<file path="src/rtl/booth4_multiplier_fp32.sv">
// Iterative radix-4 Booth multiplier for IEEE-754 binary32 operands.
// One Booth digit per clock into a shift-add accumulator, then normalize, round RNE and pack.
module booth4_multiplier_fp32 #(
  parameter int unsigned MANT_W = 24,
  parameter int unsigned EXP_W  = 8,
  parameter int unsigned BIAS   = 127
) (
  input  logic        clk,
  input  logic        rst,
  input  logic        start,
  input  logic [31:0] a,
  input  logic [31:0] b,
  output logic        busy,
  output logic [31:0] result,
  output logic        result_valid,
  output logic [2:0]  exc_flags
);

  localparam int unsigned FRAC_W  = MANT_W - 1;
  localparam int unsigned E_W     = EXP_W + 2;
  localparam int unsigned ACC_W   = MANT_W + 3;
  localparam int unsigned LO_W    = MANT_W + 2;
  localparam int unsigned VEC_W   = MANT_W + 3;
  localparam int unsigned P_W     = 2 * MANT_W;
  localparam int unsigned HI_KEEP = P_W - LO_W;
  localparam int unsigned DIGITS  = (MANT_W + 2) / 2;
  localparam int unsigned CNT_W   = 4;
  localparam logic [EXP_W-1:0] EXP_ONES = '1;
  localparam logic [E_W-1:0]   E_INF    = E_W'((1 << EXP_W) - 1);

  typedef enum logic [1:0] {IDLE, CALC, NORM, DONE} state_t;
  typedef enum logic [1:0] {SP_NONE, SP_NAN, SP_INF, SP_ZERO} special_t;

  state_t               state, state_next;
  special_t             special, special_c;
  logic                 sign;
  logic [E_W-1:0]       exp_sum;
  logic [MANT_W-1:0]    ma;
  logic [VEC_W-1:0]     vec;
  logic [ACC_W-1:0]     acc_hi;
  logic [LO_W-1:0]      acc_lo;
  logic [CNT_W-1:0]     cnt;

  // Operand decode and special-case classification
  logic [EXP_W-1:0]  ea, eb;
  logic [FRAC_W-1:0] fa, fb;
  logic              a_zero, b_zero, a_inf, b_inf, a_nan, b_nan;
  logic [MANT_W-1:0] ma_in, mb_in;

  assign ea     = a[FRAC_W +: EXP_W];
  assign eb     = b[FRAC_W +: EXP_W];
  assign fa     = a[FRAC_W-1:0];
  assign fb     = b[FRAC_W-1:0];
  assign a_zero = (ea == '0);
  assign b_zero = (eb == '0);
  assign a_inf  = (ea == EXP_ONES) && (fa == '0);
  assign b_inf  = (eb == EXP_ONES) && (fb == '0);
  assign a_nan  = (ea == EXP_ONES) && (fa != '0);
  assign b_nan  = (eb == EXP_ONES) && (fb != '0);
  assign ma_in  = a_zero ? '0 : {1'b1, fa};
  assign mb_in  = b_zero ? '0 : {1'b1, fb};

  always_comb begin
    special_c = SP_NONE;
    if (a_nan || b_nan || (a_inf && b_zero) || (b_inf && a_zero)) special_c = SP_NAN;
    else if (a_inf || b_inf)                                      special_c = SP_INF;
    else if (a_zero || b_zero)                                    special_c = SP_ZERO;
  end

  // Booth digit selection and partial product
  logic [ACC_W-1:0] mag, pp, sum;
  logic             neg;

  always_comb begin
    mag = '0;
    neg = 1'b0;
    case (vec[2:0])
      3'b001, 3'b010: mag = ACC_W'(ma);
      3'b011:         mag = ACC_W'({ma, 1'b0});
      3'b100:         begin mag = ACC_W'({ma, 1'b0}); neg = 1'b1; end
      3'b101, 3'b110: begin mag = ACC_W'(ma);         neg = 1'b1; end
      default:        ;
    endcase
    pp  = neg ? (~mag + ACC_W'(1)) : mag;
    sum = acc_hi + pp;
  end

  // Normalize, round to nearest even, range check, special override
  logic [P_W-1:0]    prod;
  logic              norm_hi, g, s, inc;
  logic [FRAC_W-1:0] m, frac_fin;
  logic [FRAC_W:0]   m_round;
  logic [E_W-1:0]    e_pre, e_fin;
  logic [31:0]       res_c;
  logic [2:0]        flags_c;

  always_comb begin
    prod     = {acc_hi[HI_KEEP-1:0], acc_lo};
    norm_hi  = prod[P_W-1];
    m        = norm_hi ? prod[P_W-2 -: FRAC_W] : prod[P_W-3 -: FRAC_W];
    g        = norm_hi ? prod[P_W-2-FRAC_W] : prod[P_W-3-FRAC_W];
    s        = norm_hi ? |prod[P_W-3-FRAC_W:0] : |prod[P_W-4-FRAC_W:0];
    e_pre    = exp_sum + E_W'(norm_hi);
    inc      = g & (s | m[0]);
    m_round  = {1'b0, m} + (FRAC_W+1)'(inc);
    e_fin    = e_pre + E_W'(m_round[FRAC_W]);
    frac_fin = m_round[FRAC_W-1:0];
    res_c    = {sign, e_fin[EXP_W-1:0], frac_fin};
    flags_c  = 3'b000;
    if (e_fin[E_W-1] || (e_fin == '0)) begin
      res_c   = {sign, (EXP_W+FRAC_W)'(0)};
      flags_c = 3'b001;
    end else if (e_fin >= E_INF) begin
      res_c   = {sign, EXP_ONES, FRAC_W'(0)};
      flags_c = 3'b010;
    end
    case (special)
      SP_NAN:  begin res_c = {1'b0, EXP_ONES, 1'b1, (FRAC_W-1)'(0)}; flags_c = 3'b100; end
      SP_INF:  begin res_c = {sign, EXP_ONES, FRAC_W'(0)};           flags_c = 3'b000; end
      SP_ZERO: begin res_c = {sign, (EXP_W+FRAC_W)'(0)};             flags_c = 3'b000; end
      default: ;
    endcase
  end

  always_ff @(posedge clk or negedge rst) begin
    if (!rst) state <= IDLE;
    else      state <= state_next;
  end

  always_comb begin
    state_next = state;
    case (state)
      IDLE:    if (start) state_next = CALC;
      CALC:    if (cnt == CNT_W'(DIGITS - 1)) state_next = NORM;
      NORM:    state_next = DONE;
      DONE:    state_next = IDLE;
      default: state_next = IDLE;
    endcase
  end

  always_ff @(posedge clk or negedge rst) begin
    if (!rst) begin
      busy         <= 1'b0;
      result       <= '0;
      result_valid <= 1'b0;
      exc_flags    <= '0;
      sign         <= 1'b0;
      exp_sum      <= '0;
      ma           <= '0;
      vec          <= '0;
      acc_hi       <= '0;
      acc_lo       <= '0;
      cnt          <= '0;
      special      <= SP_NONE;
    end else begin
      case (state)
        IDLE: if (start) begin
          busy    <= 1'b1;
          sign    <= a[31] ^ b[31];
          exp_sum <= E_W'(ea) + E_W'(eb) - E_W'(BIAS);
          ma      <= ma_in;
          vec     <= {2'b00, mb_in, 1'b0};
          acc_hi  <= '0;
          acc_lo  <= '0;
          cnt     <= '0;
          special <= special_c;
        end
        CALC: begin
          // Arithmetic shift by one radix-4 digit; retired bits drop into the low word
          acc_hi <= {{2{sum[ACC_W-1]}}, sum[ACC_W-1:2]};
          acc_lo <= {sum[1:0], acc_lo[LO_W-1:2]};
          vec    <= {2'b00, vec[VEC_W-1:2]};
          cnt    <= cnt + CNT_W'(1);
        end
        NORM: begin
          result       <= res_c;
          exc_flags    <= flags_c;
          result_valid <= 1'b1;
        end
        DONE: begin
          result_valid <= 1'b0;
          busy         <= 1'b0;
        end
        default: ;
      endcase
    end
  end

endmodule

</file>
<file path="config.mk">
export PLATFORM = ihp-sg13g2
export DESIGN_NAME = booth4_multiplier_fp32
export DESIGN_NICKNAME = d
export VERILOG_FILES = /design/src/rtl/booth4_multiplier_fp32.sv
export SDC_FILE = /design/constraint.sdc
export NUM_CORES = 1
export LEC_CHECK = 0
export BUFFER_PORTS_ARGS = -buffer_cell sg13g2_buf_2
export CAP_MARGIN = 10
export CORE_AREA = 22 22 193 264
export CTS_CLUSTER_SIZE = 8
export DETAILED_ROUTE_END_ITERATION = 10
export DIE_AREA = 0 0 215 286
export GPL_TIMING_DRIVEN = 0
export PLACE_DENSITY = 0.84
export SLEW_MARGIN = 0
export SYNTH_ARGS = -nofsm -noshare
export SYNTH_HDL_FRONTEND = slang
export SYNTH_SLANG_ARGS = --single-unit
</file>
<file path="constraint.sdc">
create_clock -name clk -period 4.7 [get_ports clk]
set_input_delay 0.94 -clock clk [delete_from_list [all_inputs] [get_ports clk]]
set_output_delay 0.94 -clock clk [all_outputs]
set_load 0.01 [all_outputs]
</file>
# After elaboration in Yosys (flattened, before gate mapping)

Index checks and enable logic that the tools add are counted.
W data, S select, Z words.

Bits in registers: 160
Bits of input ports: 67
Output and inout port bits: 37
Logic and storage cells: 107

Add/sub/neg operators: 8
Order comparisons: 1
Equal/unequal tests: 17
Multiplexer cells: 31
Bitwise gates (word level): 4
Reduce and logical (&&, ||, !) cells: 33

Operators with widths:

| cell                    | count |
|---|---|
| $pmux W27 S2            | 2 |
| $pmux W32 S3            | 1 |
| $mux W27                | 3 |
| $mux W31                | 2 |
| $pmux W26 S2            | 1 |
| $pmux W25 S2            | 1 |
| $mux W24                | 2 |
| $logic_not A23 Y1       | 2 |
| $reduce_bool A23 Y1     | 2 |
| $add A27 B1 Y27 const B | 1 |
| $add A27 B27 Y27        | 1 |
| $not A27 Y27            | 1 |
| $mux W26                | 1 |
| $add A23 B1 Y24         | 1 |
| $mux W23                | 1 |
| $reduce_or A23 Y1       | 1 |
| $reduce_or A22 Y1       | 1 |
| $add A10 B1 Y10         | 2 |
| $eq A8 B8 Y1 const B    | 2 |
| $logic_not A8 Y1        | 2 |
| $mux W2                 | 7 |
| $ge A10 B8 Y1 const B   | 1 |
| $logic_not A10 Y1       | 1 |
| $sub A9 B7 Y10 const B  | 1 |
| 26 further kinds        | 54 |

# Depth between registers and ports, before layout

Gate-level depths: netlist (run 1).

Word-level depth: 10
Depth in mapped cells: 24
Mapped depth without buffers: 17

# Worst setup path after synthesis (run 1)

OpenSTA, ideal clock, no wires.

Path type: register -> register
Start point: register vec[0]
End point: register acc_hi[23]
Setup time: 0.130 ns
Arrival time: 2.843 ns
Required time: 4.570 ns
Slack: 1.727 ns
Stages on the path, launching flop included: 24
Buffers on the path: 6
Period minus slack after synthesis: 2.973 ns
Path through: dfrbpq_1 > buf_16 > xor2_1 > buf_2 > nand2_1 > and4_1 > buf_4 > nand2_2 > buf_4 > mux2_1 > or4_1 > nor4_2 > a221oi_1 > buf_4 > and3_1 > a221oi_1 > buf_4 > o21ai_1 > nor3_2 > o21ai_1 > a221oi_1 > mux2_1 > xnor2_1 > o21ai_1

Word-level cells in the longest chain between the ends: 8
Elaborated cells between the ends (all ways): 16

Ends and longest elaborated chain:

| what                                                                         | line | source |
|---|---|---|
| start: declaration                                                           | 39   | `logic [VEC_W-1:0] vec;` |
| start signal: assignment                                                     | 162  | `vec <= {2'b00, mb_in, 1'b0};` |
| start signal: assignment                                                     | 172  | `vec <= {2'b00, vec[VEC_W-1:2]};` |
| $eq A3 B3 Y1 (tied with other cells)                                         | 77   | `case (vec[2:0])` |
| $reduce_or A4 Y1 (no source line) / $reduce_or A2 Y1 (equally long branches) | n/a  |  |
| $pmux W25 S2                                                                 | 77   |  |
| $not A27 Y27                                                                 | 84   | `pp = neg ? (~mag + ACC_W'(1)) : mag;` |
| $add A27 B1 Y27                                                              | 84   |  |
| $mux W27 *                                                                   | 84   |  |
| $add A27 B27 Y27 *                                                           | 85   | `sum = acc_hi + pp;` |
| $pmux W27 S2 *                                                               | 156  | `case (state)` |
| end signal: assignment                                                       | 170  | `acc_hi <= {{2{sum[ACC_W-1]}}, sum[ACC_W-1:2]};` |
| end: declaration                                                             | 40   | `logic [ACC_W-1:0] acc_hi;` |

Every way passes the cells marked *; elsewhere a longest branch is shown, timed or not.
A chain may end at the register's enable or synchronous reset.

# Worst setup path in the final report (run 1)

Ends and elaborated chain as after synthesis.

==> results.toml, run 1 <==
[timing]
slew-limit-headroom_pct = 79.58
fmax_mhz = 231.0
finalCritPeriodShare_pct = 92.13
clock_skew_ns = 0.008378
drv_fanout = 1
finalSetupViolCount = 0
tns_ns = 0
drv_slew = 0
hold_viol = 0
fin_ws_ns = 0.3701
finalHoldWorstSlack_ns = 0.2789
rsz0062_at_grt = "false"
min_period_ns = 4.330
worst_slew_pin_slew_ns = 0.5121

[hold_path]
min_path_type = "register to register"
min_from = "result[7]"
holdPathStages = 2

[finish]
final_util_pct = 61.45
final_nets = 1940
drive_gt1_share_pct = 11.89
antenna_cells = 0
syn_to_final_growth_pct = 15.27
fillers = 2161

[worst_setup_path]
crit_path_max_incr_delay_ns = 0.31
cp.arrival_ns = 4.56
r2r-start = "vec[0]"
slowest_stage = "a221oi_1"
startpoint_type = "register"
cp_top_family = "buffers and inverters"
cp.required_ns = 4.93
endpoint_kind = "register"
reg2reg_depth = 29
crit_type = "register to register"
critPathMaxFanout = 8
crit_buf_inv = 12
worst-path-stages = 29
startpoint = "vec[0]"
crit_top_cell = "buf_1"

[die]
nWellTaps = 0
die_x_um = 215
rows = 63
die-height_um = 286
dieArea_um2 = 61490
ioPinCount = 104
start_util_pct = 53.31
coreArea_um2 = 40690

[synthesis]
synth_top_area_share_pct = 35.24
synth_cells = 1601
muxShareOfSynthArea_pct = 1.941
synthSimpleGateAreaFrac_pct = 26.03
synth.area.top_cells = "dfrbpq_1 (35%), nand2_1 (7.8%), o21ai_1 (6.7%)"
ys.flop_type = "dfrbpq_1"
yosys-top-cells-count = "nand2_1 (233), o21ai_1 (159), dfrbpq_1 (156)"
syn_area_um2 = 21690
synthesis.nets = 1668
synth-compound-area-share_pct = 19.88
ys_ff_latch = 156
yosysWarnings = 1
synth_comb_area_leader = "simple AND/OR/NAND/NOR gates"
yosysTopAreaCell = "dfrbpq_1"
yosys.cell_types.count = 39
synthXorXnorAreaFrac_pct = 7.094
syn-mean-instance-area_um2 = 13.55
ys_seq_area_share_pct = 35.24
yosysMostFrequentCell = "nand2_1"

[clock_tree]
clock_sinks = 156
ctsResizeCount = 0
numCtsBuffers = 49
ctsHoldBuffers = 0
cts_htree_levels = 5
cts_setup_buffers = 0
cts-root-buf = "buf_8"
cts_tree = "done"
insertion_delay_ns = 0.37
clk_pin_slew_ns = 0.03
clock_path_buffers = 3

[routing]
wl_metal3_um = 21120
firstDrtPassIters = 5
vias_per_cell = 6.925
post_drt_wl_per_cell_um = 28.24
drt_iter0_drc = 1232
wl_metal4_um = 5939
drc = 0
routed_wl_um = 52960
antenna_left = 0
num_vias = 12990
wl_metal2_um = 25820

[pwr]
seq_power_share_pct = 30.5
internal_power_w = 0.005622
p_leak_nw = 1135
irDropWorstVdd_mv = 6.898
p_switching_w = 0.003593
p_per_area_nw_per_um2 = 368.6
switching_share_pct = 38.99
p_clk_share_pct = 16.0
pwr-share-comb_pct = 53.5

[placement]
place_ws_ns = 0.4834
dp_hpwl_um = 42540
numPortBuffers = 101
gp_congestion = 0.5284

[grt]
grt_pass1_vias = 12130
grt_max_degree = 17
grt_use_total_pct = 11.51
grt_overflow_total = 0
grt_pass1_wl_um = 82210
antenna_found_initial = 0

[outcome]
violations = "fanout limit"
status = "finished with violations"

[flow_run]
drv_cap = 0
-- worst register-to-register path, delay by kind of cell (launching register included) --
| family | cells | stage delay, ns |
|---|---|---|
| compound gates | 7 | 0.95 |
| xor+xnor | 1 | 0.10 |
| buf+inv | 12 | 1.66 |
| flops | 1 | 0.21 |
| mux | 1 | 0.24 |
| simple gates | 8 | 1.01 |
-- final timing paths --
path | endpoint | slack, ns
worst max-delay path | acc_hi[23] | 0.37
worst min-delay path | result[7] | 0.28
worst max register to register | acc_hi[23] | 0.37
worst min register to register | result[7] | 0.28
max in group asynchronous | acc_lo[12] | 2.87
min in group asynchronous | ma[16] | 1.11
-- registers in the layout, indices dropped and copies added (netlist names) --
| signal | cells |
|---|---|
| result | 32 |
| acc_lo | 26 |
| acc_hi | 25 |
| vec | 25 |
| ma | 24 |
| exp_sum | 10 |
| cnt | 4 |
| exc_flags | 3 |
| special | 2 |
| state | 2 |
| busy | 1 |
| result_valid | 1 |
| sign | 1 |
-- routing by layer --
layer	global-route usage (%)	up-vias	share of wire (%)
Metal5	0	-	0.14
Metal4	1.041	15	11
Metal3	16.10	766	40
Metal2	30.60	5972	49
Metal1	-	6232	-
-- cell type report --
class | instances | area (um2) | area share, %
plain buffers | 153 | 1568 | 6.269
clock buffers | 49 | 1504 | 6.015
clock inverters | 4 | 21.77 | 0.08707
inverters | 103 | 562.5 | 2.249
multi-input cells | 1189 | 11920 | 47.67
flip-flops and latches | 156 | 7642 | 30.56
repair buffers | 221 | 1787 | 7.147
-- through the flow --
stage	total power [W]	instance area [um2]	std cells
global placement	0.007280	22610	1702
global route	0.009800	25010	1875
floorplan	0.006355	21690	1601
CTS	0.009140	25010	1875
detailed placement	0.007622	23480	1822
finish	0.009217	25010	1875
-- power by group through the flow --
stage / clock [W] / sequential [W] / combinational (W)
finish: 0.00148 / 0.00281 / 0.00493
global route: 0.00155 / 0.00285 / 0.00541
CTS: 0.00148 / 0.00281 / 0.00485
detailed placement: 0 / 0.00282 / 0.00480
global placement: 0 / 0.00281 / 0.00447
floorplan: 0 / 0.00277 / 0.00358
-- cell families (layout without fill, tap and decap cells) --
group                     after synthesis  in the layout
AOI/OAI and AO/OA                     423            423
xor gates and xnor gates              106            106
and+or+nand+nor                       639            639
DFF                                   156            156
buffers and inverters                 256            530
muxes                                  21             21
-- cell usage in the layout (no fill, tap or decap), drive strengths merged, types with 4 or more instances in the layout --
master,count
nor4,40
xnor2,83
nand3b,22
buf,423
o21ai,159
nand2,236
or2,13
and3,12
and2,28
or4,4
nand3,68
a21o,36
a22oi,104
a221oi,28
nand2b,32
nor2b,17
inv,107
xor2,23
nor2,88
mux2,19
and4,7
a21oi,96
nand4,28
or3,12
dfrbpq,156
nor3,32
No activity file was read; power rests on OpenSTA's default activity.
==> inputs of run 2 (changes only) <==
CORE_AREA = 22 22 209 286   (was 22 22 193 264)
DIE_AREA = 0 0 231 308   (was 0 0 215 286)
PLACE_DENSITY = 0.74   (was 0.84)
==> run 2 against run 1 <==
Effect of this change: the run still ends with fanout limit unresolved; first-iteration DRC count shrank 19%; worst setup slack gained 0.061 ns; wire length grew 1.5%; sequential cell count is the same; sequential share of layout area is essentially flat; critical path type unchanged; critical endpoint unchanged; largest cell class unchanged; largest power group unchanged.
==> results.toml, run 2 (synthesis results as in run 1) <==
[outcome]
status = "finished with violations"
violations = "fanout limit"

[timing]
hold_viol = 0
drv_fanout = 1
clock_skew_ns = 0.01320
slew-limit-headroom_pct = 79.14
finalCritPeriodShare_pct = 90.83
tns_ns = 0
fmax_mhz = 234.2
finalHoldWorstSlack_ns = 0.2768
drv_slew = 0
worst_slew_pin_slew_ns = 0.5231
min_period_ns = 4.269
rsz0062_at_grt = "false"
finalSetupViolCount = 0

[placement]
dp_hpwl_um = 43270
numPortBuffers = 101
gp_congestion = 0.5323
dpl.cell_count = 1819
placed_cell_area_um2 = 23460

[routing]
drt_iter0_drc = 999
wl_metal3_um = 22050
antenna_left = 0
drc = 0
wl_metal2_um = 26890
routed_wl_um = 53750
top_layer = "Metal5"
num_vias = 12800
wl_metal4_um = 4724
firstDrtPassIters = 5
vias_per_cell = 6.837
post_drt_wl_per_cell_um = 28.71

[finish]
layout_common_cells = "nand2_1 (233), buf_1 (212), o21ai_1 (159)"
largestRegisters = "result: 32 flops, acc_lo: 26 flops"
final_cells = 1872
largest_reg_flops = 32
drive_gt1_share_pct = 11.97
antenna_cells = 0
layout_commonest_cell = "nand2_1"
postLayoutCellArea_um2 = 24990
regMostFlops = "result"
syn_to_final_growth_pct = 15.18
final_nets = 1937

[die]
die_x_um = 231
nWellTaps = 0
die-height_um = 308
ioPinCount = 104
rows = 69
coreArea_um2 = 48700
dieArea_um2 = 71150
start_util_pct = 44.54

[grt]
antenna_found_initial = 0
grt_pass1_wl_um = 82560
grt_max_degree = 17
grt_overflow_total = 0
grt_use_total_pct = 9.915
grt_pass1_vias = 12170

[clock_tree]
clock_path_buffers = 3
cts_tree = "done"
clock_sinks = 156
numCtsBuffers = 49
insertion_delay_ns = 0.38
cts_setup_buffers = 0
cts_htree_levels = 5
clk_pin_slew_ns = 0.03
cts-root-buf = "buf_8"
ctsResizeCount = 0
ctsHoldBuffers = 0

[worst_setup_path]
startpoint = "vec[0]"
cp.arrival_ns = 4.51
startpoint_type = "register"
slowest_stage = "a221oi_1"
crit_type = "register to register"
cp.required_ns = 4.94
r2r-start = "vec[0]"
crit_top_cell = "buf_1"
critPathMaxFanout = 8
crit_path_max_incr_delay_ns = 0.33
cp_top_family = "buffers and inverters"
crit_buf_inv = 15
endpoint_kind = "register"

[pwr]
irDropWorstVdd_mv = 8.703
p_leak_nw = 1622
power_w = 0.009212
p_per_area_nw_per_um2 = 368.7

[flow_run]
drv_cap = 0

[hold_path]
min_path_type = "register to register"
min_from = "result[15]"
==> run 2: layout make-up <==
type	count	area (um2)
clock buffers	49	1504
fillers	2866	23710
repair buffers	218	1767
clock inverters	4	21.77
flip-flops and latches	156	7642
inverters	103	562.5
plain buffers	153	1568
multi-input cells	1189	11920
==> run 2: final timing paths <==
check,to,slack [ns],cells after the start
worst max-delay path,acc_hi[23],0.43,25
worst min-delay path,result[15],0.28,2
worst max register to register,acc_hi[23],0.43,25
worst min register to register,result[15],0.28,2
max in group asynchronous,acc_lo[11],2.86,5
min in group asynchronous,exp_sum[9],1.00,2
==> run 2: routing by layer <==
layer | vias up | track usage (%)
Metal5 | - | 0
Metal3 | 679 | 14.30
Metal2 | 5886 | 26.25
Metal4 | 18 | 0.6212
Metal1 | 6216 | -
==> run 2: metrics by stage <==
step / utilization (%) / worst slack [ns]
4_1_cts: 51.30 / 0.4604
5_1_grt: 51.31 / 0.07979
3_3_place_gp: 46.43 / 1.287
3_5_place_dp: 48.17 / 0.4618
2_1_floorplan: - / 1.727
6_report: 51.31 / 0.4308
==> run 2: power breakdown <==
group          internal (W)  total (W)  switching [W]
combinational       0.00200    0.00492        0.00292
clock               0.00101    0.00148       0.000467
sequential          0.00261    0.00281       0.000198
==> run 2: worst min-delay path: stages (launching register included) <==
cell      delay (ns)
dfrbpq_1        0.17
nand2_1         0.04
o21ai_1         0.04
